Note: the PDK is modified. The flow below ran on IHP SG13G2 with a modified .lib file, in which the cells' delays, pin capacitances and power were randomly rescaled. The results are therefore not those of the original IHP SG13G2. The other PDK files (.lef, .gds, wire RC) are unchanged.

$ cat config.mk
export PLATFORM = ihp-sg13g2
export DESIGN_NAME = serial_operand_loader_flat
export DESIGN_NICKNAME = d
export VERILOG_FILES = /design/src/rtl/serial_operand_loader_if.sv /design/src/rtl/serial_operand_loader.sv /design/src/flat_wrapper.sv
export SDC_FILE = /design/constraint.sdc
export NUM_CORES = 1
export LEC_CHECK = 0
export ABC_CLOCK_PERIOD_IN_PS = 900
export BUFFER_PORTS_ARGS = -buffer_cell sg13g2_buf_2
export CORE_MARGIN = 20
export CORE_UTILIZATION = 51
export DETAILED_ROUTE_END_ITERATION = 10
export LIB_FILES = /design/modified/sg13g2_stdcell_typ_1p20V_25C.lib
export PLACE_DENSITY_LB_ADDON = 0.08
export SLEW_MARGIN = 20
export SYNTH_ARGS = -nofsm -noshare
export SYNTH_HDL_FRONTEND = slang
export SYNTH_SLANG_ARGS = --single-unit
$ cat constraint.sdc
create_clock -name clk -period 0.9 [get_ports clk]
set_input_delay 0.045 -clock clk [delete_from_list [all_inputs] [get_ports clk]]
set_output_delay 0.045 -clock clk [all_outputs]
set_load 0.05 [all_outputs]
$ cat src/rtl/serial_operand_loader_if.sv
// Handshake/bus bundle for serial_operand_loader.
//   enable    : bit-strobe; shifting and counting happen only on enabled cycles
//   ser_in    : one serial bit per lane, MSB first
//   start     : frame start; the accepted start cycle carries the MSB
//   out_ready : consumer accepts the presented operands
//   out_valid : operands hold a complete frame
//   operands  : lane i at [i*WIDTH +: WIDTH]
//   busy      : frame in progress
//   overrun   : sticky flag, a start was dropped
// The master modport is the stimulus/consumer side, the slave modport is the loader.
interface serial_operand_loader_if #(
  parameter int unsigned WIDTH = 6,
  parameter int unsigned LANES = 3
);
  logic                   enable;
  logic [LANES-1:0]       ser_in;
  logic                   start;
  logic                   out_ready;
  logic                   out_valid;
  logic [LANES*WIDTH-1:0] operands;
  logic                   busy;
  logic                   overrun;

  modport master (
    output enable,
    output ser_in,
    output start,
    output out_ready,
    input  out_valid,
    input  operands,
    input  busy,
    input  overrun
  );

  modport slave (
    input  enable,
    input  ser_in,
    input  start,
    input  out_ready,
    output out_valid,
    output operands,
    output busy,
    output overrun
  );
endinterface

$ cat src/rtl/serial_operand_loader.sv
// serial_operand_loader
//   Deserialises LANES one-bit serial streams (MSB first) into WIDTH-bit operands and
//   presents the complete frame with a valid/ready handshake. The assembled frame is held
//   stable until it is consumed, so downstream arithmetic only ever sees whole operands.
// Ports
//   clk    : clock, all logic on the rising edge
//   reset  : synchronous, active-high; overrides every other input
//   bus_io : serial_operand_loader_if slave modport (enable, ser_in, start, out_ready in;
//            out_valid, operands, busy, overrun out)
module serial_operand_loader #(
  parameter int unsigned WIDTH = 6,
  parameter int unsigned LANES = 3
) (
  input  logic                    clk,
  input  logic                    reset,
  serial_operand_loader_if.slave  bus_io
);

  localparam int unsigned CntW = $clog2(WIDTH + 1);

  typedef enum logic [1:0] {
    StIdle,
    StShift,
    StHold
  } state_e;

  state_e                          state_q, state_d;
  logic [CntW-1:0]                 cnt_q, cnt_d;
  logic [LANES-1:0][WIDTH-1:0]     shadow_q, shadow_d;
  logic [LANES-1:0][WIDTH-1:0]     shadow_shifted;
  logic [LANES*WIDTH-1:0]          operands_q, operands_d;
  logic                            out_valid_q, out_valid_d;
  logic                            overrun_q, overrun_d;

  // Every lane shifts in its serial bit at the LSB; after WIDTH shifts the first
  // (MSB) bit has reached the top and all bits of any earlier frame are gone.
  always_comb begin
    shadow_shifted = '0;
    for (int unsigned i = 0; i < LANES; i++) begin
      shadow_shifted[i] = {shadow_q[i][WIDTH-2:0], bus_io.ser_in[i]};
    end
  end

  always_comb begin
    state_d     = state_q;
    cnt_d       = cnt_q;
    shadow_d    = shadow_q;
    operands_d  = operands_q;
    out_valid_d = out_valid_q;
    overrun_d   = overrun_q;

    unique case (state_q)
      StIdle: begin
        // A start without a bit strobe is simply not taken; it is not an overrun.
        if (bus_io.start && bus_io.enable) begin
          shadow_d = shadow_shifted;
          cnt_d    = CntW'(1);
          state_d  = StShift;
        end
      end

      StShift: begin
        if (bus_io.start) begin
          overrun_d = 1'b1;
        end
        if (bus_io.enable) begin
          shadow_d = shadow_shifted;
          if (cnt_q == CntW'(WIDTH - 1)) begin
            // This enabled cycle carries the last bit: publish the whole frame at once.
            operands_d  = shadow_shifted;
            out_valid_d = 1'b1;
            cnt_d       = '0;
            state_d     = StHold;
          end else begin
            cnt_d = cnt_q + CntW'(1);
          end
        end
      end

      StHold: begin
        if (bus_io.out_ready) begin
          out_valid_d = 1'b0;
          if (bus_io.start && bus_io.enable) begin
            // Consume and restart in the same cycle, no bubble for back-to-back frames.
            shadow_d = shadow_shifted;
            cnt_d    = CntW'(1);
            state_d  = StShift;
          end else begin
            state_d = StIdle;
          end
        end else if (bus_io.start) begin
          overrun_d = 1'b1;
        end
      end

      default: begin
        state_d = StIdle;
      end
    endcase
  end

  always_ff @(posedge clk) begin
    if (reset) begin
      state_q     <= StIdle;
      cnt_q       <= '0;
      shadow_q    <= '0;
      operands_q  <= '0;
      out_valid_q <= 1'b0;
      overrun_q   <= 1'b0;
    end else begin
      state_q     <= state_d;
      cnt_q       <= cnt_d;
      shadow_q    <= shadow_d;
      operands_q  <= operands_d;
      out_valid_q <= out_valid_d;
      overrun_q   <= overrun_d;
    end
  end

  assign bus_io.out_valid = out_valid_q;
  assign bus_io.operands  = operands_q;
  assign bus_io.busy      = (state_q == StShift);
  assign bus_io.overrun   = overrun_q;

endmodule

$ cat src/flat_wrapper.sv
// flat-port wrapper written by rule: the top's interface ports become plain ports
module serial_operand_loader_flat 
#(
  parameter int unsigned WIDTH = 6,
  parameter int unsigned LANES = 3
)
  (clk, reset, bus_io_enable, bus_io_ser_in, bus_io_start, bus_io_out_ready, bus_io_out_valid, bus_io_operands, bus_io_busy, bus_io_overrun);
  serial_operand_loader_if #(.WIDTH(WIDTH), .LANES(LANES)) bus_io_i ();
  input  logic clk;
  input  logic reset;
  input wire logic [$bits(bus_io_i.enable)-1:0] bus_io_enable;
  input wire logic [$bits(bus_io_i.ser_in)-1:0] bus_io_ser_in;
  input wire logic [$bits(bus_io_i.start)-1:0] bus_io_start;
  input wire logic [$bits(bus_io_i.out_ready)-1:0] bus_io_out_ready;
  output wire logic [$bits(bus_io_i.out_valid)-1:0] bus_io_out_valid;
  output wire logic [$bits(bus_io_i.operands)-1:0] bus_io_operands;
  output wire logic [$bits(bus_io_i.busy)-1:0] bus_io_busy;
  output wire logic [$bits(bus_io_i.overrun)-1:0] bus_io_overrun;
  assign bus_io_i.enable = bus_io_enable;
  assign bus_io_i.ser_in = bus_io_ser_in;
  assign bus_io_i.start = bus_io_start;
  assign bus_io_i.out_ready = bus_io_out_ready;
  assign bus_io_out_valid = bus_io_i.out_valid;
  assign bus_io_operands = bus_io_i.operands;
  assign bus_io_busy = bus_io_i.busy;
  assign bus_io_overrun = bus_io_i.overrun;
  serial_operand_loader #(.WIDTH(WIDTH), .LANES(LANES)) u_core (.clk(clk), .reset(reset), .bus_io(bus_io_i));
endmodule
$ cat ihp-sg13g2_excerpts/config.mk
# From ihp-sg13g2/config.mk (excerpt)
# A value set with ?= is a default, which the design's own settings replace.
export DONT_USE_CELLS += \
sg13g2_lgcp_1 \
sg13g2_sighold \
sg13g2_slgcp_1 \
sg13g2_dfrbp_2
export IO_PLACER_V ?= Metal2
export IO_PLACER_H ?= Metal3
export MIN_ROUTING_LAYER    ?= Metal2
export MAX_ROUTING_LAYER    ?= Metal5
$ cat ihp-sg13g2_excerpts/tech.lef
# From ihp-sg13g2/lef/sg13g2_tech.lef (excerpt)
LAYER Metal2
  TYPE ROUTING ;
  DIRECTION VERTICAL ;
  PITCH 0.48 ;
  WIDTH 0.20 ;
END Metal2
LAYER Metal3
  TYPE ROUTING ;
  DIRECTION HORIZONTAL ;
  PITCH 0.42 ;
  WIDTH 0.20 ;
END Metal3
LAYER Metal4
  TYPE ROUTING ;
  DIRECTION VERTICAL ;
  PITCH 0.48 ;
  WIDTH 0.20 ;
END Metal4
LAYER Metal5
  TYPE ROUTING ;
  DIRECTION HORIZONTAL ;
  PITCH 0.42 ;
  WIDTH 0.20 ;
END Metal5
# From ihp-sg13g2/lef/sg13g2_stdcell.lef (excerpt)
SITE CoreSite
  CLASS CORE ;
  SIZE 0.48 BY 3.78 ;
END CoreSite
$ cat ihp-sg13g2_excerpts/setRC.tcl
# From ihp-sg13g2/setRC.tcl (excerpt)
# Resistance in kohm and capacitance in pF, per um of wire. Final timing uses extracted values instead.
set_layer_rc -layer Metal2 -resistance 2.53519E-03 -capacitance 1.69121E-04
set_layer_rc -layer Metal3 -resistance 1.54329E-03 -capacitance 1.82832E-04
set_layer_rc -layer Metal4 -resistance 6.31424E-04 -capacitance 1.66454E-04
set_layer_rc -layer Metal5 -resistance 6.84051E-04 -capacitance 8.57431E-05
set_wire_rc -signal -resistance 2.07259E-03 -capacitance 1.73072E-04
set_wire_rc -clock -resistance 2.48603E-03 -capacitance 1.44812E-04
$ cat ihp-sg13g2_excerpts/modified/cells.lib
/* modified .lib (not the original values) */
/* An excerpt, not the whole library; the values are the modified ones that the flow read. Cells:
   for some kinds of gate, the type with the most instances after synthesis of run 1. Some cells of
   the worst setup path after layout of run 1 are included. Some of that path's arcs have their
   delay table, with only the index points near the path's slews and loads. The other tables are
   samples, cut to their first index points. Everything else is left out. */
/* /design/modified/sg13g2_stdcell_typ_1p20V_25C.lib (modified) */
library (sg13g2_stdcell_typ_1p20V_25C) {
  delay_model : table_lookup;
  capacitive_load_unit (1,pf);
  leakage_power_unit : "1pW";
  time_unit : "1ns";
  voltage_unit : "1V";
  input_threshold_pct_fall : 50;
  input_threshold_pct_rise : 50;
  nom_voltage : 1.2;
  output_threshold_pct_fall : 50;
  output_threshold_pct_rise : 50;
  slew_lower_threshold_pct_fall : 20;
  slew_lower_threshold_pct_rise : 20;
  slew_upper_threshold_pct_fall : 80;
  slew_upper_threshold_pct_rise : 80;
  power_lut_template (POWER_7x7ds1) {
    variable_1 : input_transition_time;
    variable_2 : total_output_net_capacitance;
  }
  lu_table_template (TIMING_DELAY_7x7ds1) {
    variable_1 : input_net_transition;
    variable_2 : total_output_net_capacitance;
  }
  power_lut_template (passive_POWER_7x1ds1) {
    variable_1 : input_transition_time;
  }
  cell (sg13g2_a21oi_1) {
    area : 9.072;
    cell_leakage_power : 56.0937;
    pin (Y) {
      direction : "output";
      function : "!((A1*A2)+B1)";
      internal_power () {
        related_pin : "B1";
        rise_power (POWER_7x7ds1) {
          index_1 ("0.0186, 0.0966, 0.174");
          index_2 ("0.001, 0.0234, 0.039");
          values ( \
            "0.00302055, 0.00362321, 0.00356762", \
            "0.00294049, 0.00328801, 0.00335271", \
            "0.0031479, 0.00318491, 0.00326505" \
          );
        }
      }
    }
    pin (A1) {
      direction : "input";
      capacitance : 0.00274267;
      rise_capacitance : 0.00271719;
      fall_capacitance : 0.00276815;
    }
    pin (A2) {
      direction : "input";
      capacitance : 0.00277504;
      rise_capacitance : 0.0028172;
      fall_capacitance : 0.00273288;
    }
    pin (B1) {
      direction : "input";
      capacitance : 0.00261924;
      rise_capacitance : 0.00268341;
      fall_capacitance : 0.00255509;
    }
  }
  cell (sg13g2_a21oi_2) {
    area : 14.5152;
    pin (Y) {
      direction : "output";
      function : "!((A1*A2)+B1)";
      timing () {
        related_pin : "A2";
        timing_sense : negative_unate;
        timing_type : combinational;
        cell_fall (TIMING_DELAY_7x7ds1) {
          index_1 ("0.0186, 0.0966, 0.174");
          index_2 ("0.001, 0.0468");
          values ( \
            "0.0549789, 0.186199", \
            "0.0927457, 0.236671", \
            "0.116959, 0.280233" \
          );
        }
      }
    }
    pin (A1) {
      direction : "input";
      capacitance : 0.00528987;
      rise_capacitance : 0.00523988;
      fall_capacitance : 0.00533984;
    }
    pin (A2) {
      direction : "input";
      capacitance : 0.00553305;
      rise_capacitance : 0.00561594;
      fall_capacitance : 0.00545017;
    }
    pin (B1) {
      direction : "input";
      capacitance : 0.0051325;
      rise_capacitance : 0.0052613;
      fall_capacitance : 0.00500369;
    }
  }
  cell (sg13g2_and3_1) {
    area : 12.7008;
    cell_leakage_power : 148.129;
    pin (X) {
      direction : "output";
      function : "(A*B*C)";
      timing () {
        related_pin : "A";
        timing_sense : positive_unate;
        timing_type : combinational;
        cell_rise (TIMING_DELAY_7x7ds1) {
          index_1 ("0.0186, 0.0966");
          index_2 ("0.001, 0.0234, 0.039");
          values ( \
            "0.0719203, 0.132406, 0.167577", \
            "0.09736, 0.158254, 0.193655" \
          );
        }
      }
    }
    pin (A) {
      direction : "input";
      capacitance : 0.00210465;
      rise_capacitance : 0.00209874;
      fall_capacitance : 0.00211055;
    }
    pin (B) {
      direction : "input";
      capacitance : 0.00208696;
      rise_capacitance : 0.00212192;
      fall_capacitance : 0.002052;
    }
    pin (C) {
      direction : "input";
      capacitance : 0.00209366;
      rise_capacitance : 0.00213859;
      fall_capacitance : 0.00204873;
    }
  }
  cell (sg13g2_buf_1) {
    area : 7.2576;
    cell_leakage_power : 92.6663;
    pin (X) {
      direction : "output";
      function : "A";
    }
    pin (A) {
      direction : "input";
      capacitance : 0.00192388;
      rise_capacitance : 0.00194882;
      fall_capacitance : 0.00189894;
    }
  }
  cell (sg13g2_buf_2) {
    area : 9.072;
    pin (X) {
      direction : "output";
      function : "A";
      timing () {
        related_pin : "A";
        timing_sense : positive_unate;
        timing_type : combinational;
        cell_fall (TIMING_DELAY_7x7ds1) {
          index_1 ("0.0186, 0.0966");
          index_2 ("0.001, 0.0468, 0.078");
          values ( \
            "0.0476172, 0.095603, 0.123011", \
            "0.0759164, 0.124916, 0.15239" \
          );
        }
      }
    }
    pin (A) {
      direction : "input";
      capacitance : 0.00222637;
      rise_capacitance : 0.00226355;
      fall_capacitance : 0.00218919;
    }
  }
  cell (sg13g2_dfrbpq_1) {
    area : 48.9888;
    cell_leakage_power : 357.361;
    pin (Q) {
      direction : "output";
      function : "IQ";
    }
    pin (CLK) {
      direction : "input";
      capacitance : 0.0034898;
      rise_capacitance : 0.00374138;
      fall_capacitance : 0.00319628;
      internal_power () {
        rise_power (passive_POWER_7x1ds1) {
          index_1 ("0.0186, 0.0966");
          values ( \
            "0.0106049, 0.0102341" \
          );
        }
      }
    }
    pin (D) {
      direction : "input";
      capacitance : 0.00178872;
      rise_capacitance : 0.00177601;
      fall_capacitance : 0.00180145;
    }
    pin (RESET_B) {
      direction : "input";
      capacitance : 0.00640919;
      rise_capacitance : 0.0064217;
      fall_capacitance : 0.00639876;
    }
    ff (IQ,IQN) {
      clear : "RESET_B'";
      clocked_on : "CLK";
      next_state : "D";
    }
  }
  cell (sg13g2_dfrbpq_2) {
    area : 50.8032;
    pin (Q) {
      direction : "output";
      function : "IQ";
      timing () {
        related_pin : "CLK";
        timing_sense : non_unate;
        timing_type : rising_edge;
        cell_fall (TIMING_DELAY_7x7ds1) {
          index_1 ("0.0186, 0.0966");
          index_2 ("0.001, 0.0468");
          values ( \
            "0.201823, 0.277294", \
            "0.247291, 0.322676" \
          );
        }
      }
    }
    pin (CLK) {
      direction : "input";
      capacitance : 0.00350162;
      rise_capacitance : 0.00375363;
      fall_capacitance : 0.00320759;
    }
    pin (D) {
      direction : "input";
      capacitance : 0.00179333;
      rise_capacitance : 0.0017808;
      fall_capacitance : 0.00180588;
    }
    pin (RESET_B) {
      direction : "input";
      capacitance : 0.00646471;
      rise_capacitance : 0.00647776;
      fall_capacitance : 0.00645383;
    }
    ff (IQ,IQN) {
      clear : "RESET_B'";
      clocked_on : "CLK";
      next_state : "D";
    }
  }
  cell (sg13g2_inv_1) {
    area : 5.4432;
    cell_leakage_power : 30.8716;
    pin (Y) {
      direction : "output";
      function : "!(A)";
      timing () {
        related_pin : "A";
        timing_sense : negative_unate;
        timing_type : combinational;
        cell_rise (TIMING_DELAY_7x7ds1) {
          index_1 ("0.0186, 0.0966");
          index_2 ("0.001, 0.0234");
          values ( \
            "0.0205647, 0.0848969", \
            "0.0398334, 0.127379" \
          );
        }
      }
    }
    pin (A) {
      direction : "input";
      capacitance : 0.00306817;
      rise_capacitance : 0.00312354;
      fall_capacitance : 0.00301281;
    }
  }
  cell (sg13g2_nand2_1) {
    area : 7.2576;
    cell_leakage_power : 41.4353;
    pin (Y) {
      direction : "output";
      function : "!(A*B)";
      internal_power () {
        related_pin : "B";
        rise_power (POWER_7x7ds1) {
          index_1 ("0.0186, 0.0966, 0.174");
          index_2 ("0.001, 0.0234, 0.039");
          values ( \
            "0.00197569, 0.00212513, 0.00210013", \
            "0.00182118, 0.00198725, 0.00199251", \
            "0.00193902, 0.00192479, 0.00196238" \
          );
        }
      }
    }
    pin (A) {
      direction : "input";
      capacitance : 0.00242418;
      rise_capacitance : 0.00245922;
      fall_capacitance : 0.00238914;
    }
    pin (B) {
      direction : "input";
      capacitance : 0.00250162;
      rise_capacitance : 0.00260067;
      fall_capacitance : 0.00240257;
    }
  }
  cell (sg13g2_nand2b_2) {
    area : 14.5152;
    pin (Y) {
      direction : "output";
      function : "!(!A_N*B)";
      timing () {
        related_pin : "A_N";
        timing_sense : positive_unate;
        timing_type : combinational;
        cell_fall (TIMING_DELAY_7x7ds1) {
          index_1 ("0.0186, 0.0966");
          index_2 ("0.001, 0.0468, 0.078");
          values ( \
            "0.0690552, 0.154351, 0.209079", \
            "0.100357, 0.185837, 0.240636" \
          );
        }
      }
    }
    pin (A_N) {
      direction : "input";
      capacitance : 0.00184773;
      rise_capacitance : 0.00187496;
      fall_capacitance : 0.00182052;
    }
    pin (B) {
      direction : "input";
      capacitance : 0.00471715;
      rise_capacitance : 0.00479504;
      fall_capacitance : 0.00463927;
    }
  }
  cell (sg13g2_nor2_1) {
    area : 7.2576;
    cell_leakage_power : 46.4372;
    pin (Y) {
      direction : "output";
      function : "!(A+B)";
      timing () {
        related_pin : "A";
        timing_sense : negative_unate;
        timing_type : combinational;
        cell_rise (TIMING_DELAY_7x7ds1) {
          index_1 ("0.0186, 0.0966");
          index_2 ("0.001, 0.0234, 0.039");
          values ( \
            "0.0423674, 0.174646, 0.265323", \
            "0.0662667, 0.20608, 0.297062" \
          );
        }
      }
    }
    pin (A) {
      direction : "input";
      capacitance : 0.00346638;
      rise_capacitance : 0.00343389;
      fall_capacitance : 0.00349887;
    }
    pin (B) {
      direction : "input";
      capacitance : 0.00332773;
      rise_capacitance : 0.00341176;
      fall_capacitance : 0.00324369;
    }
  }
  cell (sg13g2_o21ai_1) {
    area : 9.072;
    cell_leakage_power : 103.845;
    pin (Y) {
      direction : "output";
      function : "!((A1+A2)*B1)";
      timing () {
        related_pin : "A2";
        timing_sense : negative_unate;
        timing_type : combinational;
        cell_rise (TIMING_DELAY_7x7ds1) {
          index_1 ("0.0186, 0.0966");
          index_2 ("0.001, 0.0234");
          values ( \
            "0.0619928, 0.229346", \
            "0.0931712, 0.267112" \
          );
        }
      }
    }
    pin (A1) {
      direction : "input";
      capacitance : 0.00337155;
      rise_capacitance : 0.00346418;
      fall_capacitance : 0.00327892;
    }
    pin (A2) {
      direction : "input";
      capacitance : 0.0033406;
      rise_capacitance : 0.00352754;
      fall_capacitance : 0.00315366;
    }
    pin (B1) {
      direction : "input";
      capacitance : 0.00320963;
      rise_capacitance : 0.00329962;
      fall_capacitance : 0.00311964;
    }
  }
  cell (sg13g2_or2_1) {
    area : 9.072;
    cell_leakage_power : 82.7244;
    pin (X) {
      direction : "output";
      function : "(A+B)";
      timing () {
        related_pin : "A";
        timing_sense : positive_unate;
        timing_type : combinational;
        cell_rise (TIMING_DELAY_7x7ds1) {
          index_1 ("0.0186, 0.0966");
          index_2 ("0.001, 0.0234");
          values ( \
            "0.0721494, 0.156596", \
            "0.119719, 0.204836" \
          );
        }
      }
    }
    pin (A) {
      direction : "input";
      capacitance : 0.00278969;
      rise_capacitance : 0.00277901;
      fall_capacitance : 0.00280035;
    }
    pin (B) {
      direction : "input";
      capacitance : 0.00259575;
      rise_capacitance : 0.00265432;
      fall_capacitance : 0.00253716;
    }
  }
  cell (sg13g2_tiehi) {
    area : 7.2576;
    cell_leakage_power : 47.6142;
    pin (L_HI) {
      direction : "output";
      function : "1";
    }
  }
}
The following results are with the modified .lib, not the original.
# [After elaboration in Yosys (flattened, before gate mapping)]
# Cells that the tools add are included.
[op_classes] n_addsub=1 eq_ne=8 n_mux=22 reduce_logical=9
[ops] op="$mux 18" count=3
[ops] op="$pmux 18 s3" count=1
[ops] op="$mux 3" count=4
[ops] op="$pmux 3 s3" count=1
[ops] op="$mux 2" count=4
[ops] op="$reduce_and 4->1" count=2
[ops] op="$mux 1" count=6
[ops] op="$ne 2x2->1 const B" count=3
[ops] op="$pmux 2 s3" count=1
[ops] op="$reduce_and 3->1" count=2
[ops] op="$ne 2x1->1 const B" count=2
[ops] op="$pmux 1 s2" count=2
[ops] op="$add 3x1->3 const B" count=1
[ops] op="$eq 3x3->1 const B" count=1
[ops] op="$reduce_bool 3->1" count=1
[ops] op="$eq 2x1->1 const B" count=1
[ops] op="$eq 2x2->1 const B" count=1
[ops] op="$logic_not 2->1" count=1
[ops] op="$reduce_and 2->1" count=1
[ops] op="$reduce_bool 2->1" count=1
[ops] op="$logic_and 1x1->1" count=1
[totals] regBits=43 out_inout_bits=21 word_cells=48

# [Longest topological paths before layout]
# Gate-level depths: netlist of run 1.
[logic_depth] word_depth=4 depth_mapped=6

# [Worst setup path after synthesis of run 1]
# No wires, ideal clock.
[synth_timing] kind="reg2reg" start="register u_core.state_q[1]" end="register u_core.cnt_q[1]" arrival_ns=0.899 required_ns=0.728 setup_slack_ns=-0.171 path_stages_with_launch=5 path_buffers=0 path_cell_list="dfrbpq_1 -> nand2b_2 -> inv_1 -> a221oi_1 -> nor4_1"
[synth_via] elab_chain_cells=3
[synth_rtl] element="start: declaration" line_no="serial_operand_loader.sv:27" rtl="state_e state_q, state_d;"
[synth_rtl] element="start signal: assignment" line_no="serial_operand_loader.sv:104" rtl="state_q <= StIdle;"
[synth_rtl] element="start signal: assignment" line_no="serial_operand_loader.sv:111" rtl="state_q <= state_d;"
[synth_rtl] element="$eq 2x1->1 (*)"
[synth_rtl] element="net bus_io_busy" line_no="flat_wrapper.sv:17" rtl="output wire logic [$bits(bus_io_i.busy)-1:0] bus_io_busy;"
[synth_rtl] element="$ne 2x2->1 (no source line) or $reduce_bool 3->1 (tied branches)"
[synth_rtl] element="$reduce_and 3->1 (no source line)"
[synth_rtl] element="end signal: assignment" line_no="serial_operand_loader.sv:112" rtl="cnt_q <= cnt_d;"
[synth_rtl] element="end: declaration" line_no="serial_operand_loader.sv:28" rtl="logic [CntW-1:0] cnt_q, cnt_d;"
# The timed path passes the listed nets; every way through them passes the cells marked *.
# A chain may end at the register's enable or synchronous reset.

# [Worst setup path in the final report of run 1]
[layout_timing] start="register u_core.state_q[0]" end="register u_core.cnt_q[2]"
[layout_via] elab_chain_cells=3
[layout_rtl] element="$eq 2x2->1, or another cell as far along" line_no="serial_operand_loader.sv:52" rtl="unique case (state_q)"
[layout_rtl] element="$ne 2x2->1 (no source line) or $reduce_bool 3->1 (tied branches)"
[layout_rtl] element="$reduce_and 3->1 (no source line)"
# Parallel ways exist; a longest one is shown, timed or not.

# [Cells and area after synthesis of run 1, for the excerpt's cell types]
[synth_cells_by_type] cell_type="nand2_1" count=42 total_area_um2=304.8
[synth_cells_by_type] cell_type="dfrbpq_1" count=40 total_area_um2=1959.6
[synth_cells_by_type] cell_type="a21oi_1" count=20 total_area_um2=181.4
[synth_cells_by_type] cell_type="a21oi_2" count=19 total_area_um2=275.8
[synth_cells_by_type] cell_type="buf_1" count=6 total_area_um2=43.5
[synth_cells_by_type] cell_type="nor2_1" count=6 total_area_um2=43.5
[synth_cells_by_type] cell_type="o21ai_1" count=4 total_area_um2=36.3
[synth_cells_by_type] cell_type="and3_1" count=3 total_area_um2=38.1
[synth_cells_by_type] cell_type="buf_2" count=3 total_area_um2=27.2
[synth_cells_by_type] cell_type="inv_1" count=3 total_area_um2=16.3
[synth_cells_by_type] cell_type="nand2b_2" count=2 total_area_um2=29.0
[synth_cells_by_type] cell_type="or2_1" count=1 total_area_um2=9.1
[synth_cells_by_type] cell_type="tiehi" count=1 total_area_um2=7.3
[synth_cells_by_type] cell_type="other types (11)" count=41 total_area_um2=453.6
[synth_cells_by_type] cell_type="total" count=191 total_area_um2=3425.5

# [Slew, load and delay along the final worst setup path of run 1]
# Loads are pin plus wire capacitance. Wire resistance can move a delay away from a plain table lookup.
[layout_launch] kind="reg2reg" launch_clk_at_ns=0.1648
[layout_path_arcs] cell_type="dfrbpq_2" arc="CLK->Q" edges="rise->fall" wire_delay_in_ns=0.0000 input_transition_ns=0.0342 fanout=4 load_cap_pF=0.0134 cell_delay_ns=0.2314 t_out_ns=0.3962
[layout_path_arcs] cell_type="nand2b_2" arc="A_N->Y" edges="fall->fall" wire_delay_in_ns=0.0001 input_transition_ns=0.0408 fanout=3 load_cap_pF=0.0132 cell_delay_ns=0.1006 t_out_ns=0.4969
[layout_path_arcs] cell_type="a21o_1" arc="A2->X" edges="fall->fall" wire_delay_in_ns=0.0001 input_transition_ns=0.0432 fanout=3 load_cap_pF=0.0114 cell_delay_ns=0.1895 t_out_ns=0.6865
[layout_path_arcs] cell_type="buf_2" arc="A->X" edges="fall->fall" wire_delay_in_ns=0.0002 input_transition_ns=0.0690 fanout=2 load_cap_pF=0.0136 cell_delay_ns=0.0792 t_out_ns=0.7659
[layout_path_arcs] cell_type="o21ai_1" arc="A2->Y" edges="fall->rise" wire_delay_in_ns=0.0002 input_transition_ns=0.0267 fanout=1 load_cap_pF=0.0061 cell_delay_ns=0.1037 t_out_ns=0.8697
[layout_path_arcs] cell_type="a21oi_2" arc="A2->Y" edges="rise->fall" wire_delay_in_ns=0.0000 input_transition_ns=0.1003 fanout=1 load_cap_pF=0.0077 cell_delay_ns=0.1150 t_out_ns=0.9848
[layout_capture] arrival_ns=0.9849 required_ns=0.9146 setup_slack_ns=-0.0703

The following results are with the modified .lib, not the original.
==> run summary, run 1 <==
Wire segments on Metal3 add up to 2.43 mm in the final route. 0 antenna diodes ended up in the layout. The checks that failed: negative setup slack.

After global routing the overflow that remains totals 0. The number of buffers and inverters on the critical path is 1. The cell area power density is 709 nW/um2.

The smallest hold slack is between 0.05 and 0.06 ns. The share of the Yosys chip area taken by registers is 57.2%. The TritonCTS clock tree is built.

The number of max-fanout violations in the final report came out at 0. The detail-routed net length per standard cell came out at 20.5 um. Measured against its own limit, the worst slew margin works out to 92.5%. The endpoint type of the worst setup path is a flop.

Across the routed clock network, the largest skew measured is 0.00417 ns. The number of stages on the worst setup path is 5. The aggregate global-route resource usage is 6.02%. Relative to the synthesized area, the layout overhead comes to 38.5%.

At the end of routability-driven placement, the weighted congestion stood at 0.493. The first global-routing pass estimated 9.57 mm of wire. The number of antenna violations at the first check in global routing is 0. The data arrival time of the worst path came out at 0.98 ns. Clock-pin slew was measured on the worst setup and hold paths at 0.04 ns. The number of pins exceeding their max-slew limit in the final report is 0.

The critical path goes through nand2b_2, a21o_1, buf_2, o21ai_1, a21oi_2. The maximum level of the CTS H-tree is 3. The root buffer cell chosen for the clock tree is buf_4.

The maximum root-to-sink buffer count came out at 2. By area the synthesized netlist is led by dfrbpq_1 (57%), nand2_1 (8.9%), a21oi_2 (8.1%). The number of placement rows came out at 20.

Wires add up to about 6.4 mm. The analysis attributes to cell leakage a power of between 90 and 100 nW. The largest single stage delay on the critical path is 0.23 ns.

The post-detailed-route DRC marker count came out at 0. After synthesis, the most frequently instantiated cells are nand2_1 (42), dfrbpq_1 (40), a21oi_1 (20), nand2b_1 (20), a21oi_2 (19). The critical path launch point type is a flop.

The worst hold path begins at bus_io_ser_in[1]. Setup violations remaining at the end of the flow were counted as 22. From left edge to right edge, the die measures between 100 and 150 um.

The slew at the pin closest to its max-slew limit is 0.189 ns. The top-area cell type share of the netlist area is 57.2%. The tap cell instance count is 0. The final-report hold violation count came out at 0.

The cell depth of the worst hold path is 3. The peak clock frequency supported by timing is a little over 1000 MHz. The classification of the worst-slack hold path is in2reg. The initial DRC count came out at 53.

The number of global-route vias before repair is 1573. Setup repair after global routing could not meet its margin everywhere. Among all flip-flop cells after synthesis, the most frequent one is dfrbpq_1.

Overall power consumption after layout is estimated at 3.36 mW. The net total in the final layout is 313. Of the cells placed in the final design, the portion with a size suffix greater than 1 is 44.5%. The estimated wirelength of the detail-placed design is 4.34 mm.

The count of yosys warnings during synthesis is 1. The synthesized area per cell is roughly 18 um2. The mean number of vias per cell came out at ~5. Clock latency on the worst-skew pair, taken at its later pin, is 0.17 ns.

For hold timing, the worst endpoint is u_core.bus_io.operands[6]. The data required time of the worst path is 0.91 ns. In this run the worst path has a maximum fanout of 4. The detailed router put a total of 3.75 mm of wire on Metal2.

The number of sinks driven by the clock tree came out at 40. The hold buffer count at cts came out at 0. The number of buffers created by CTS came out at 9. The netlist uses 24 different library cells. The flip-flop and latch count after synthesis came out at 40. The cell type of the slowest stage on the worst timing path is dfrbpq_2. The most repeated cell in the gate-level netlist after synthesis is nand2_1. The post-synthesis instance total came out at between 150 and 200. The total placed instance area came out at 4140 um2. The vias after detailed routing is 1533. The endpoint identified for the worst register-to-register timing path is u_core.cnt_q[2]. The number of max-cap violations is 0. The full die area is 14900 um2. The count of input and output buffers is 28. The height of the chip came out at 122 um. The final critical-path share of the clock period came out at 108%. The maximum resistive drop on vdd came out at 15000 uV. After synthesis the cells add up to 3430 um2. Routed signal wires occupy layers up through Metal4. Setup slack on the worst reg-to-reg path comes out at -0.07 ns.

The final critical-path setup slack is -0.0703 ns. The startpoint identified for the worst register-to-register timing path is u_core.state_q[0]. The cell depth of the worst flop-to-flop path came out at 5. The largest delay contributor family on the critical path is compound AO/OA/AOI/OAI gates. The pin count of the biggest net entering global routing is 9. The clock period minus final worst setup slack is 0.970 ns. The effective utilization at floorplan came out at a little under three fifths. The worst setup path is of the reg2reg kind. Pin placement for this block handled 29 I/O pins. The floorplan step defined a core boundary enclosing 6170 um2.

The biggest area contributor in the post-synthesis netlist is dfrbpq_1. Summing all non-filler instances in the final layout gives an area of 4740 um2. Tracing the worst setup path back leads to its startpoint at u_core.state_q[0]. The run finished, with violations left.

The detail route stage leaves a number of antenna-violating nets equal to 0. The first-pass iteration count of the detailed router came out at 4. The routed length on Metal4 is 175 um.
==> cell usage in the layout, fill, tap and decap left out, types with 2 or more instances in the layout <==
cell and n:
nand2b_1 19, nand2_2 35, a21oi_2 37, nand2_1 16, nor2_1 4, buf_4 11, buf_2 36, dfrbpq_2 2
and3_1 3, nor3_2 2, nor2_2 2, o21ai_1 4, inv_1 2, buf_8 9, tiehi 40, buf_1 36
a21oi_1 2, nand2b_2 3, dfrbpq_1 38
==> routing by layer <==
layer,vias up,track usage (%)
Metal1,853,-
Metal2,650,16.5
Metal3,30,8.54
Metal4,0,0
Metal5,-,0
==> worst max path at each step <==
stage                                      end  slack, ns
CTS                         u_core.shadow_q[7]      -0.05
global route                   u_core.cnt_q[1]      -0.10
global placement     u_core.bus_io.operands[7]      -0.01
finish                         u_core.cnt_q[2]      -0.07
floorplan           u_core.bus_io.operands[10]      -0.07
detailed placement          u_core.shadow_q[7]      -0.08
==> report_power, final <==
part | internal [mW] | switching (mW) | total, mW
Clock | 0.365 | 0.452 | 0.818
Sequential | 2.33 | 0.0112 | 2.34
Combinational | 0.0725 | 0.128 | 0.201
Total | 2.77 | 0.592 | 3.36
==> per-stage QoR <==
step           cells  util (%)  setup slack [ns]  setup TNS, ns
5_1_grt          310      76.9            -0.103          -2.01
6_report         310      76.9           -0.0703         -0.597
4_1_cts          306      74.3           -0.0511         -0.413
2_1_floorplan    230         -           -0.0707          -1.21
3_3_place_gp     284      67.0           -0.0140         -0.114
3_5_place_dp     284      67.0           -0.0766         -0.757
==> flip-flops by register name, summed over array words and instances (netlist names) <==
name                     flops
u_core.cnt_q                 3
u_core.state_q               2
u_core.bus_io.out_valid      1
u_core.bus_io.operands      18
u_core.shadow_q             15
u_core.bus_io.overrun        1
==> cells by family after synthesis <==
family / count (synthesis) / synth area share, %
buffers and inverters: 15 / 4.61
AOI/OAI and AO/OA: 46 / 15.5
DFF: 40 / 57.2
and+or+nand+nor: 89 / 22.5
other: 1 / 0.212
==> worst min-delay path, delay by kind of cell <==
family / cells / cell delay (ns)
compound gates: 1 / 0.06
buf+inv: 1 / 0.05
simple gates: 1 / 0.03
==> cell type report <==
type	instances	area [um2]
inverters	3	18.1
tie cells	40	290
clock buffers	16	181
multi-input cells	135	1510
flip-flops and latches	40	1960
repair buffers	76	778
fillers	272	1420
==> timing repair <==
item / 4_1_cts / 5_1_grt
resized for setup: 40 / 28
setup endpoints to repair: 31 / 40
setup buffers: 6 / 4
pin swaps: 15 / 11
Note: power is estimated with default switching activity, not from simulation.
==> run 2, diff against run 1 <==
--- a/config.mk
+++ b/config.mk
@@ -10,8 +10,9 @@
 export CORE_MARGIN = 20
 export CORE_UTILIZATION = 51
 export DETAILED_ROUTE_END_ITERATION = 10
+export HOLD_SLACK_MARGIN = 0.15
 export LIB_FILES = /design/modified/sg13g2_stdcell_typ_1p20V_25C.lib
-export PLACE_DENSITY_LB_ADDON = 0.08
+export PLACE_DENSITY = 0.86
 export SLEW_MARGIN = 20
 export SYNTH_ARGS = -nofsm -noshare
 export SYNTH_HDL_FRONTEND = slang
The following results are with the modified .lib, not the original.
==> run 2 against run 1 <==
  * Critical endpoint unchanged
  * Critical path type unchanged
  * Flip-flop and latch count unchanged
  * The run still ends with negative setup slack unresolved
  * Count of clock-buffer cells in the layout is the same
  * Sequential share of layout area is 1.3 points lower
==> run summary, run 2 (same netlist as run 1, synthesis figures left out) <==
The remaining number of nets flagged by the antenna check after routing came out at 0 (unchanged). The number of max-cap violations is 0 (unchanged). The full die area is 14900 um2 (unchanged). The final weighted congestion of routability-driven global placement came out at 0.491 (was 0.493).

The area of the core was 6170 um2 (unchanged). The leakage power is 93.2 nW (was 90.2 nW). The detail-routed net length per standard cell came out at 22.5 um (was 20.5 um). The initial DRC count came to 81 (was 53).

The routed length on Metal4 came out at 407 um (was 175 um). The maximum level of the CTS H-tree is 3 (unchanged). The number of global-route vias before repair is 1608 (was 1573).

Commonest non-fill, non-tap cells in the layout: nand2_2 (40), tiehi (40), dfrbpq_1 (38) (was tiehi (40), dfrbpq_1 (38), a21oi_2 (37)). The number of ports placed on the die boundary came out at 29 (unchanged). The worst min-delay path startpoint is bus_io_start (was bus_io_ser_in[1]). The root cell of the clock tree is buf_4 (unchanged).

The setup-violating endpoint count in the final report came out at 34 (was 22). The number of placement rows was 20 (unchanged). The wire length on Metal3 came out at 2.68 mm (was 2.43 mm). The maximum resistive drop on vdd came out at 9640 uV (was 15000 uV). The data arrival time of the worst path came out at 1.01 ns (was 0.98 ns). The max-slew headroom at the worst pin is 92.8% (was 92.5%).

The clock period minus final worst setup slack came out at 1.00 ns (was 0.970 ns). The smallest hold slack is 0.185 ns (was 0.0582 ns). Unrepaired setup endpoints after global routing: yes (unchanged).

The antenna cell count came out at 0 (unchanged). The number of max-fanout violations in the final report came out at 0 (unchanged). The clock insertion delay at the later pin of the skew report came to 0.17 ns (about the same).

The cell depth of the worst flop-to-flop path came out at 7 (was 5). The TritonCTS clock tree was built (unchanged). The endpoint type of the worst setup path is a flop (unchanged). The terminus of the critical flop-to-flop path is u_core.cnt_q[2] (unchanged). The number of sinks driven by the clock tree is 40 (unchanged). The tap cell instance count came out at 0 (unchanged). The slew at the pin closest to its max-slew limit came out at 0.182 ns (was 0.189 ns). The final critical-path share of the clock period came to 111% (was 108%). The peak clock frequency supported by timing came out at 1000 MHz (was 1030 MHz). The first-pass iteration count of the detailed router is 4 (unchanged). The end point of the worst hold path was u_core.state_q[0] (was u_core.bus_io.operands[6]). Outcome: finished, violations left (unchanged). The critical path launch point type is a flop (unchanged). The highest layer used for signal routing was Metal5 (was Metal4). The launching point of the worst reg2reg path is u_core.state_q[0] (unchanged). The number of fill cells in the layout is 214 (was 272). The aggregate global-route resource usage was 6.11% (was 6.02%). The height of the chip is 122 um (unchanged). The length of routed wiring on Metal2 came out at 3.96 mm (was 3.75 mm).

The post-route total power came to 3.41 mW (was 3.36 mW). The final-report hold violation count is 0 (unchanged). The global-route congestion overflow total is 0 (unchanged). The estimated wirelength of the detail-placed design is 4.15 mm (was 4.34 mm). The count of input and output buffers came to 28 (unchanged).

The maximum root-to-sink buffer count came out at 2 (unchanged). The cell area power density came out at 696 nW/um2 (was 709 nW/um2). The number of flip-flops under the largest register name is 18 (unchanged). The number of antenna violations at the first check in global routing is 0 (unchanged). The mean number of vias per cell is 5.40 (was 4.95). The number of buffers created by CTS came out at 9 (unchanged). The share of final-layout standard cells stronger than drive strength 1 came out at 45.1% (was 44.5%). The maximum fanout along the worst path is 5 (was 4). The effective utilization at floorplan came out at 55.5% (unchanged). The final critical-path setup slack is -0.0995 ns (was -0.0703 ns).

The total detailed-routing wirelength came to 7.07 mm (was 6.36 mm). Violated checks: negative setup slack (unchanged). The classification of the worst-slack hold path is in2reg (unchanged).

The cell depth of the worst hold path is 4 (was 3). The minimum setup slack among reg-to-reg paths is -0.1 ns (was -0.07 ns). The die boundary width came out at 122 um (unchanged). The net total in the final layout is 318 (was 313).

The vias after detailed routing was 1700 (was 1533). The wire length of the first global-routing pass came out at 9.71 mm (was 9.57 mm). The synthesis-to-finish area growth came to 43.0% (was 38.5%). The pin count of the biggest net entering global routing is 9 (unchanged).

The worst clock skew came out at 0.00711 ns (was 0.00417 ns). The kind of critical path is reg2reg (unchanged). The final core utilization came out at 79.4% (was 76.9%). The data required time of the worst path is 0.91 ns (about the same). The post-detailed-route DRC marker count came to 0 (unchanged). The number of pins exceeding their max-slew limit in the final report came out at 0 (unchanged). The clock-pin slew reported for the worst setup and hold paths after clock tree synthesis was 0.04 ns (about the same).
## run 2: how the worst max path moves through the flow
stage	startpoint	endpoint	slack [ns]	depth (start not counted)
finish	u_core.state_q[0]	u_core.cnt_q[2]	-0.1	7
global route	u_core.state_q[0]	u_core.cnt_q[2]	-0.16	7
CTS	u_core.state_q[0]	u_core.shadow_q[8]	-0.04	6
detailed placement	u_core.state_q[0]	u_core.shadow_q[1]	-0.06	6
global placement	u_core.state_q[0]	u_core.shadow_q[1]	-0.006	6
floorplan	u_core.state_q[1]	u_core.bus_io.operands[10]	-0.07	5
## run 2: timing repair
| action | 4_1_cts | 5_1_grt |
|---|---|---|
| endpoints found under the hold margin | 9 | 0 |
| setup buffers | 12 | 9 |
| pin swaps | 11 | 25 |
| setup endpoints to repair | 33 | 41 |
| gates resized for setup | 32 | 45 |
| hold buffers | 6 | 0 |
## run 2: worst max-delay path: stages (launching register included)
cell,delay (ns)
dfrbpq_2,0.24
o21ai_1,0.07
buf_1,0.07
a21oi_2,0.11
buf_8,0.09
buf_1,0.05
nand4_1,0.09
a21oi_1,0.12
## run 2: where the power goes
group	internal, mW	switching [mW]	total (mW)
Combinational	0.0958	0.138	0.234
Clock	0.365	0.465	0.831
Sequential	2.33	0.0120	2.34
## run 2: cell type report
| type | count | area (um2) | share of cell area, % |
|---|---|---|---|
| clock buffer | 16 | 181 | 3.70 |
| inverter | 3 | 18.1 | 0.370 |
| multi-input combinational | 135 | 1520 | 31.0 |
| sequential | 40 | 1960 | 40.1 |
| tie | 40 | 290 | 5.93 |
| timing repair buffer | 81 | 927 | 18.9 |
## run 2: layer usage
metal   up-vias  track usage [%]
Metal4        2            0.293
Metal3       66             8.58
Metal1      866                -
Metal5        -                0
Metal2      766             16.6
## run 2: per-stage QoR
step,area [um2],setup TNS (ns),instances,worst slack (ns)
3_5_place_dp,4070,-1.10,275,-0.0551
2_1_floorplan,3750,-1.21,230,-0.0707
4_1_cts,4630,-0.607,309,-0.0390
6_report,4900,-1.13,315,-0.0995
3_3_place_gp,4070,-0.0246,275,-0.00581
5_1_grt,4900,-3.03,315,-0.164
==> run 3, diff against run 2 <==
--- a/config.mk
+++ b/config.mk
@@ -5,14 +5,15 @@
 export SDC_FILE = /design/constraint.sdc
 export NUM_CORES = 1
 export LEC_CHECK = 0
+export ABC_AREA = 1
 export ABC_CLOCK_PERIOD_IN_PS = 900
 export BUFFER_PORTS_ARGS = -buffer_cell sg13g2_buf_2
 export CORE_MARGIN = 20
-export CORE_UTILIZATION = 51
+export CORE_UTILIZATION = 52
 export DETAILED_ROUTE_END_ITERATION = 10
 export HOLD_SLACK_MARGIN = 0.15
 export LIB_FILES = /design/modified/sg13g2_stdcell_typ_1p20V_25C.lib
-export PLACE_DENSITY = 0.86
+export PLACE_DENSITY = 0.87
 export SLEW_MARGIN = 20
 export SYNTH_ARGS = -nofsm -noshare
 export SYNTH_HDL_FRONTEND = slang
The following results are with the modified .lib, not the original.
==> run 3 against run 2 <==
  * The run still ends with negative setup slack unresolved
  * First-iteration DRC count is 9.9% higher
  * Combinational power is 130% higher
  * Synthesized cell count is 28% higher
  * Routed wire length is 0.79% higher
  * Critical path depth is 1 higher
  * Clock skew is 0.0029 ns lower
  * Cell count is 13% higher
  * Flip-flop and latch count stayed put
  * Register-to-register slack better by 0.08 ns
  * Die area is 5.5% higher
  * Sequential power is 5% higher
  * Critical endpoint is now u_core.bus_io.operands[1]
  * Largest power group unchanged
  * Highest routed layer is now Metal4
==> run summary, run 3 <==
Outcome: finished, violations left (unchanged). Violated checks: negative setup slack (unchanged). The vias after detailed routing is 1764 (was 1700). The count of input and output buffers came out at 28 (unchanged).

The most repeated cell in the gate-level netlist after synthesis is nand2_1 (unchanged). The predominant post-synthesis flop cell was dfrbpq_1 (unchanged). The mean number of vias per cell came out at 4.97 (was 5.40). The classification of the worst-slack hold path was in2reg (unchanged).

The post-detailed-route DRC marker count came to 0 (unchanged). The number of ports placed on the die boundary came out at 29 (unchanged). The number of max-cap violations came to 0 (unchanged). The aggregate global-route resource usage is 5.64% (was 6.11%). The flip-flop and latch count after synthesis is 40 (unchanged). The beginning of the critical path was u_core.state_q[0] (unchanged). The highest layer used for signal routing is Metal4 (was Metal5).

The antenna cell count is 0 (unchanged). The final critical-path share of the clock period came out at 103% (was 111%). The cell taking the most area after synthesis is dfrbpq_1 (unchanged). The full die area came out at 15700 um2 (was 14900 um2). The maximum resistive drop on vdd is 4970 uV (was 9640 uV). The slew at the pin closest to its max-slew limit came out at 0.165 ns (was 0.182 ns). The number of antenna violations at the first check in global routing came to 0 (unchanged). The number of sinks driven by the clock tree came out at 40 (unchanged). The remaining number of nets flagged by the antenna check after routing came out at 0 (unchanged). The end point of the critical path is u_core.bus_io.operands[1] (was u_core.cnt_q[2]). The wire length on Metal3 is 2.72 mm (was 2.68 mm).

The share of final-layout standard cells stronger than drive strength 1 is 36.6% (was 45.1%). The data arrival time of the worst path is 0.96 ns (was 1.01 ns). Synth top area cells: dfrbpq_1 (52%), nand2_1 (13%), nor2_2 (8.1%) (was dfrbpq_1 (57%), nand2_1 (8.9%), a21oi_2 (8.1%)). The cell area power density came out at 748 nW/um2 (was 696 nW/um2). Unrepaired setup endpoints after global routing: yes (unchanged). The maximum fanout along the worst path came to 5 (unchanged). The synthesized cell area is 3780 um2 (was 3430 um2). The number of fill cells in the layout is 297 (was 214). The number of buffers created by CTS came out at 9 (unchanged).

The pin count of the biggest net entering global routing came to 9 (unchanged). The post-route total power is 3.82 mW (was 3.41 mW). The wire length of the first global-routing pass is 9.70 mm (was 9.71 mm). The initial DRC count was 89 (was 81). The root cell of the clock tree is buf_4 (unchanged). The cell depth of the worst flop-to-flop path is 8 (was 7).

The data required time of the worst path is 0.94 ns (was 0.91 ns). The peak clock frequency supported by timing is 1080 MHz (was 1000 MHz). The maximum level of the CTS H-tree came out at 3 (unchanged). The portion of the post-synthesis area used by sequential elements was 51.8% (was 57.2%). The net total in the final layout is 358 (was 318). The number of max-fanout violations in the final report came out at 0 (unchanged).

The clock period minus final worst setup slack came to 0.923 ns (was 1.00 ns). The max-slew headroom at the worst pin is 93.4% (was 92.8%). The endpoint type of the worst setup path is a flop (unchanged). The synthesized area per cell is 15.5 um2 (was 17.9 um2). The final core utilization came out at 75.8% (was 79.4%). The number of flip-flops under the largest register name is 18 (unchanged). The kind of critical path is reg2reg (unchanged).

The TritonCTS clock tree is built (unchanged). Commonest non-fill, non-tap cells in the layout: tiehi (40), nand2_2 (39), dfrbpq_1 (38) (was nand2_2 (40), tiehi (40), dfrbpq_1 (38)). The routed length on Metal4 came out at 351 um (was 407 um). The effective utilization at floorplan came out at 56.1% (was 55.5%).

Leaving out fill and tap cells, the most frequent cell in the layout is tiehi. The clock-pin slew reported for the worst setup and hold paths after clock tree synthesis came out at 0.04 ns (about the same). The number of global-route vias before repair is 1614 (was 1608).

The smallest hold slack came out at 0.186 ns (was 0.185 ns). The minimum setup slack among reg-to-reg paths is -0.02 ns (was -0.1 ns). The global-route congestion overflow total came to 0 (unchanged). The total detailed-routing wirelength came out at 7.13 mm (was 7.07 mm). The length of routed wiring on Metal2 is 4.06 mm (was 3.96 mm).

The worst clock skew came out at 0.00421 ns (was 0.00711 ns). The tap cell instance count is 0 (unchanged). The height of the chip is 125 um (was 122 um). The area of the core was 6740 um2 (was 6170 um2).

The estimated wirelength of the detail-placed design is 4.70 mm (was 4.15 mm). The number of pins exceeding their max-slew limit in the final report is 0 (unchanged). The post-synthesis instance total was 244 (was 191).

The clock insertion delay at the later pin of the skew report was 0.17 ns (about the same). The leakage power is 107 nW (was 93.2 nW). The final-report hold violation count was 0 (unchanged). The maximum root-to-sink buffer count came to 2 (unchanged). The final weighted congestion of routability-driven global placement was 0.486 (was 0.491). The count of yosys warnings during synthesis was 1 (unchanged). The distinct cell type count of the synthesized netlist came out at 17 (was 24).

The first-pass iteration count of the detailed router came out at 4 (unchanged). The top-area cell type share of the netlist area came out at 51.8% (was 57.2%). The number of placement rows came out at 21 (was 20).

The detail-routed net length per standard cell is 20.1 um (was 22.5 um). The footprint of the multi-input gates is 1630 um2 (was 1520 um2). The launching point of the worst reg2reg path is u_core.state_q[0] (unchanged). The setup-violating endpoint count in the final report is 2 (was 34). The critical path launch point type is a flop (unchanged).

The terminus of the critical flop-to-flop path is u_core.bus_io.operands[1] (was u_core.cnt_q[2]). The die boundary width came out at 125 um (was 122 um). The area used by sequential logic in the layout is 1960 um2 (unchanged). Commonest cells in the synthesized netlist: nand2_1 (70), dfrbpq_1 (40), nor2_2 (28) (was nand2_1 (42), dfrbpq_1 (40), a21oi_1 (20), nand2b_1 (20), a21oi_2 (19)). The synthesis-to-finish area growth was 35.2% (was 43.0%). The final critical-path setup slack is -0.0232 ns (was -0.0995 ns).
## run 3: cell types whose count changed after synthesis, sizes merged, moves of 3 or more
| cell | delta |
|---|---|
| a21oi | -39 |
| and3 | +15 |
| inv | +26 |
| nand2 | +22 |
| nand2b | +5 |
| nand3 | +8 |
| nor2 | +27 |
| nor3 | -3 |
| o21ai | -4 |
## run 3: cell families after synthesis
group	after synthesis	share of synthesized area, %
other cells	1	0.192
flops	40	51.8
buf+inv	40	8.97
simple gates	163	39.0
## run 3: worst min-delay path by stage
| stage | startpoint | depth (start not counted) | to |
|---|---|---|---|
| floorplan | bus_io_start | 4 | u_core.bus_io.overrun |
| global placement | bus_io_start | 5 | u_core.bus_io.overrun |
| detailed placement | bus_io_out_ready | 4 | u_core.bus_io.out_valid |
| CTS | bus_io_enable | 5 | u_core.state_q[0] |
| global route | bus_io_enable | 5 | u_core.state_q[0] |
| finish | bus_io_enable | 5 | u_core.state_q[0] |
## run 3: worst max-delay path, stage by stage (launching register included)
cell,delay (ns)
dfrbpq_2,0.27
nand2_2,0.07
inv_4,0.03
nand2_2,0.04
buf_2,0.06
nor2_2,0.10
buf_1,0.09
nand2_1,0.05
and3_1,0.07
## run 3: cell type report
class	instances	share of cell area, %
tie	40	5.68
clock buffer	16	3.55
timing repair buffer	67	17.1
sequential	40	38.4
multi-input combinational	163	31.9
inverter	29	3.41
## run 3: timing repair
item | 4_1_cts | 5_1_grt
hold buffers | 6 | 0
setup endpoints to repair | 29 | 39
pin swaps | 0 | 22
hold endpoints to repair | 10 | 0
setup buffers | 2 | 3
gates resized for setup | 6 | 69
## run 3: layer usage
layer	global-route usage, %	up-vias
Metal5	0	-
Metal3	8.07	45
Metal4	0	0
Metal2	15.5	768
Metal1	-	951
## run 3: where the power goes
group          switching (mW)  internal (mW)  total [mW]
Sequential             0.0399           2.41        2.45
Combinational           0.286          0.247       0.532
Clock                   0.472          0.366       0.838
## run 3: metrics by stage
step	worst slack (ns)	instance area, um2	cells	TNS, ns
final	-0.0232	5110	355	-0.0294
after global routing	-0.0745	5110	355	-1.06
after CTS	0.00288	4700	353	0
after detailed placement	-0.0292	4380	329	-0.190
after global placement	0.0179	4380	329	0
after floorplan	0.00873	4070	283	0
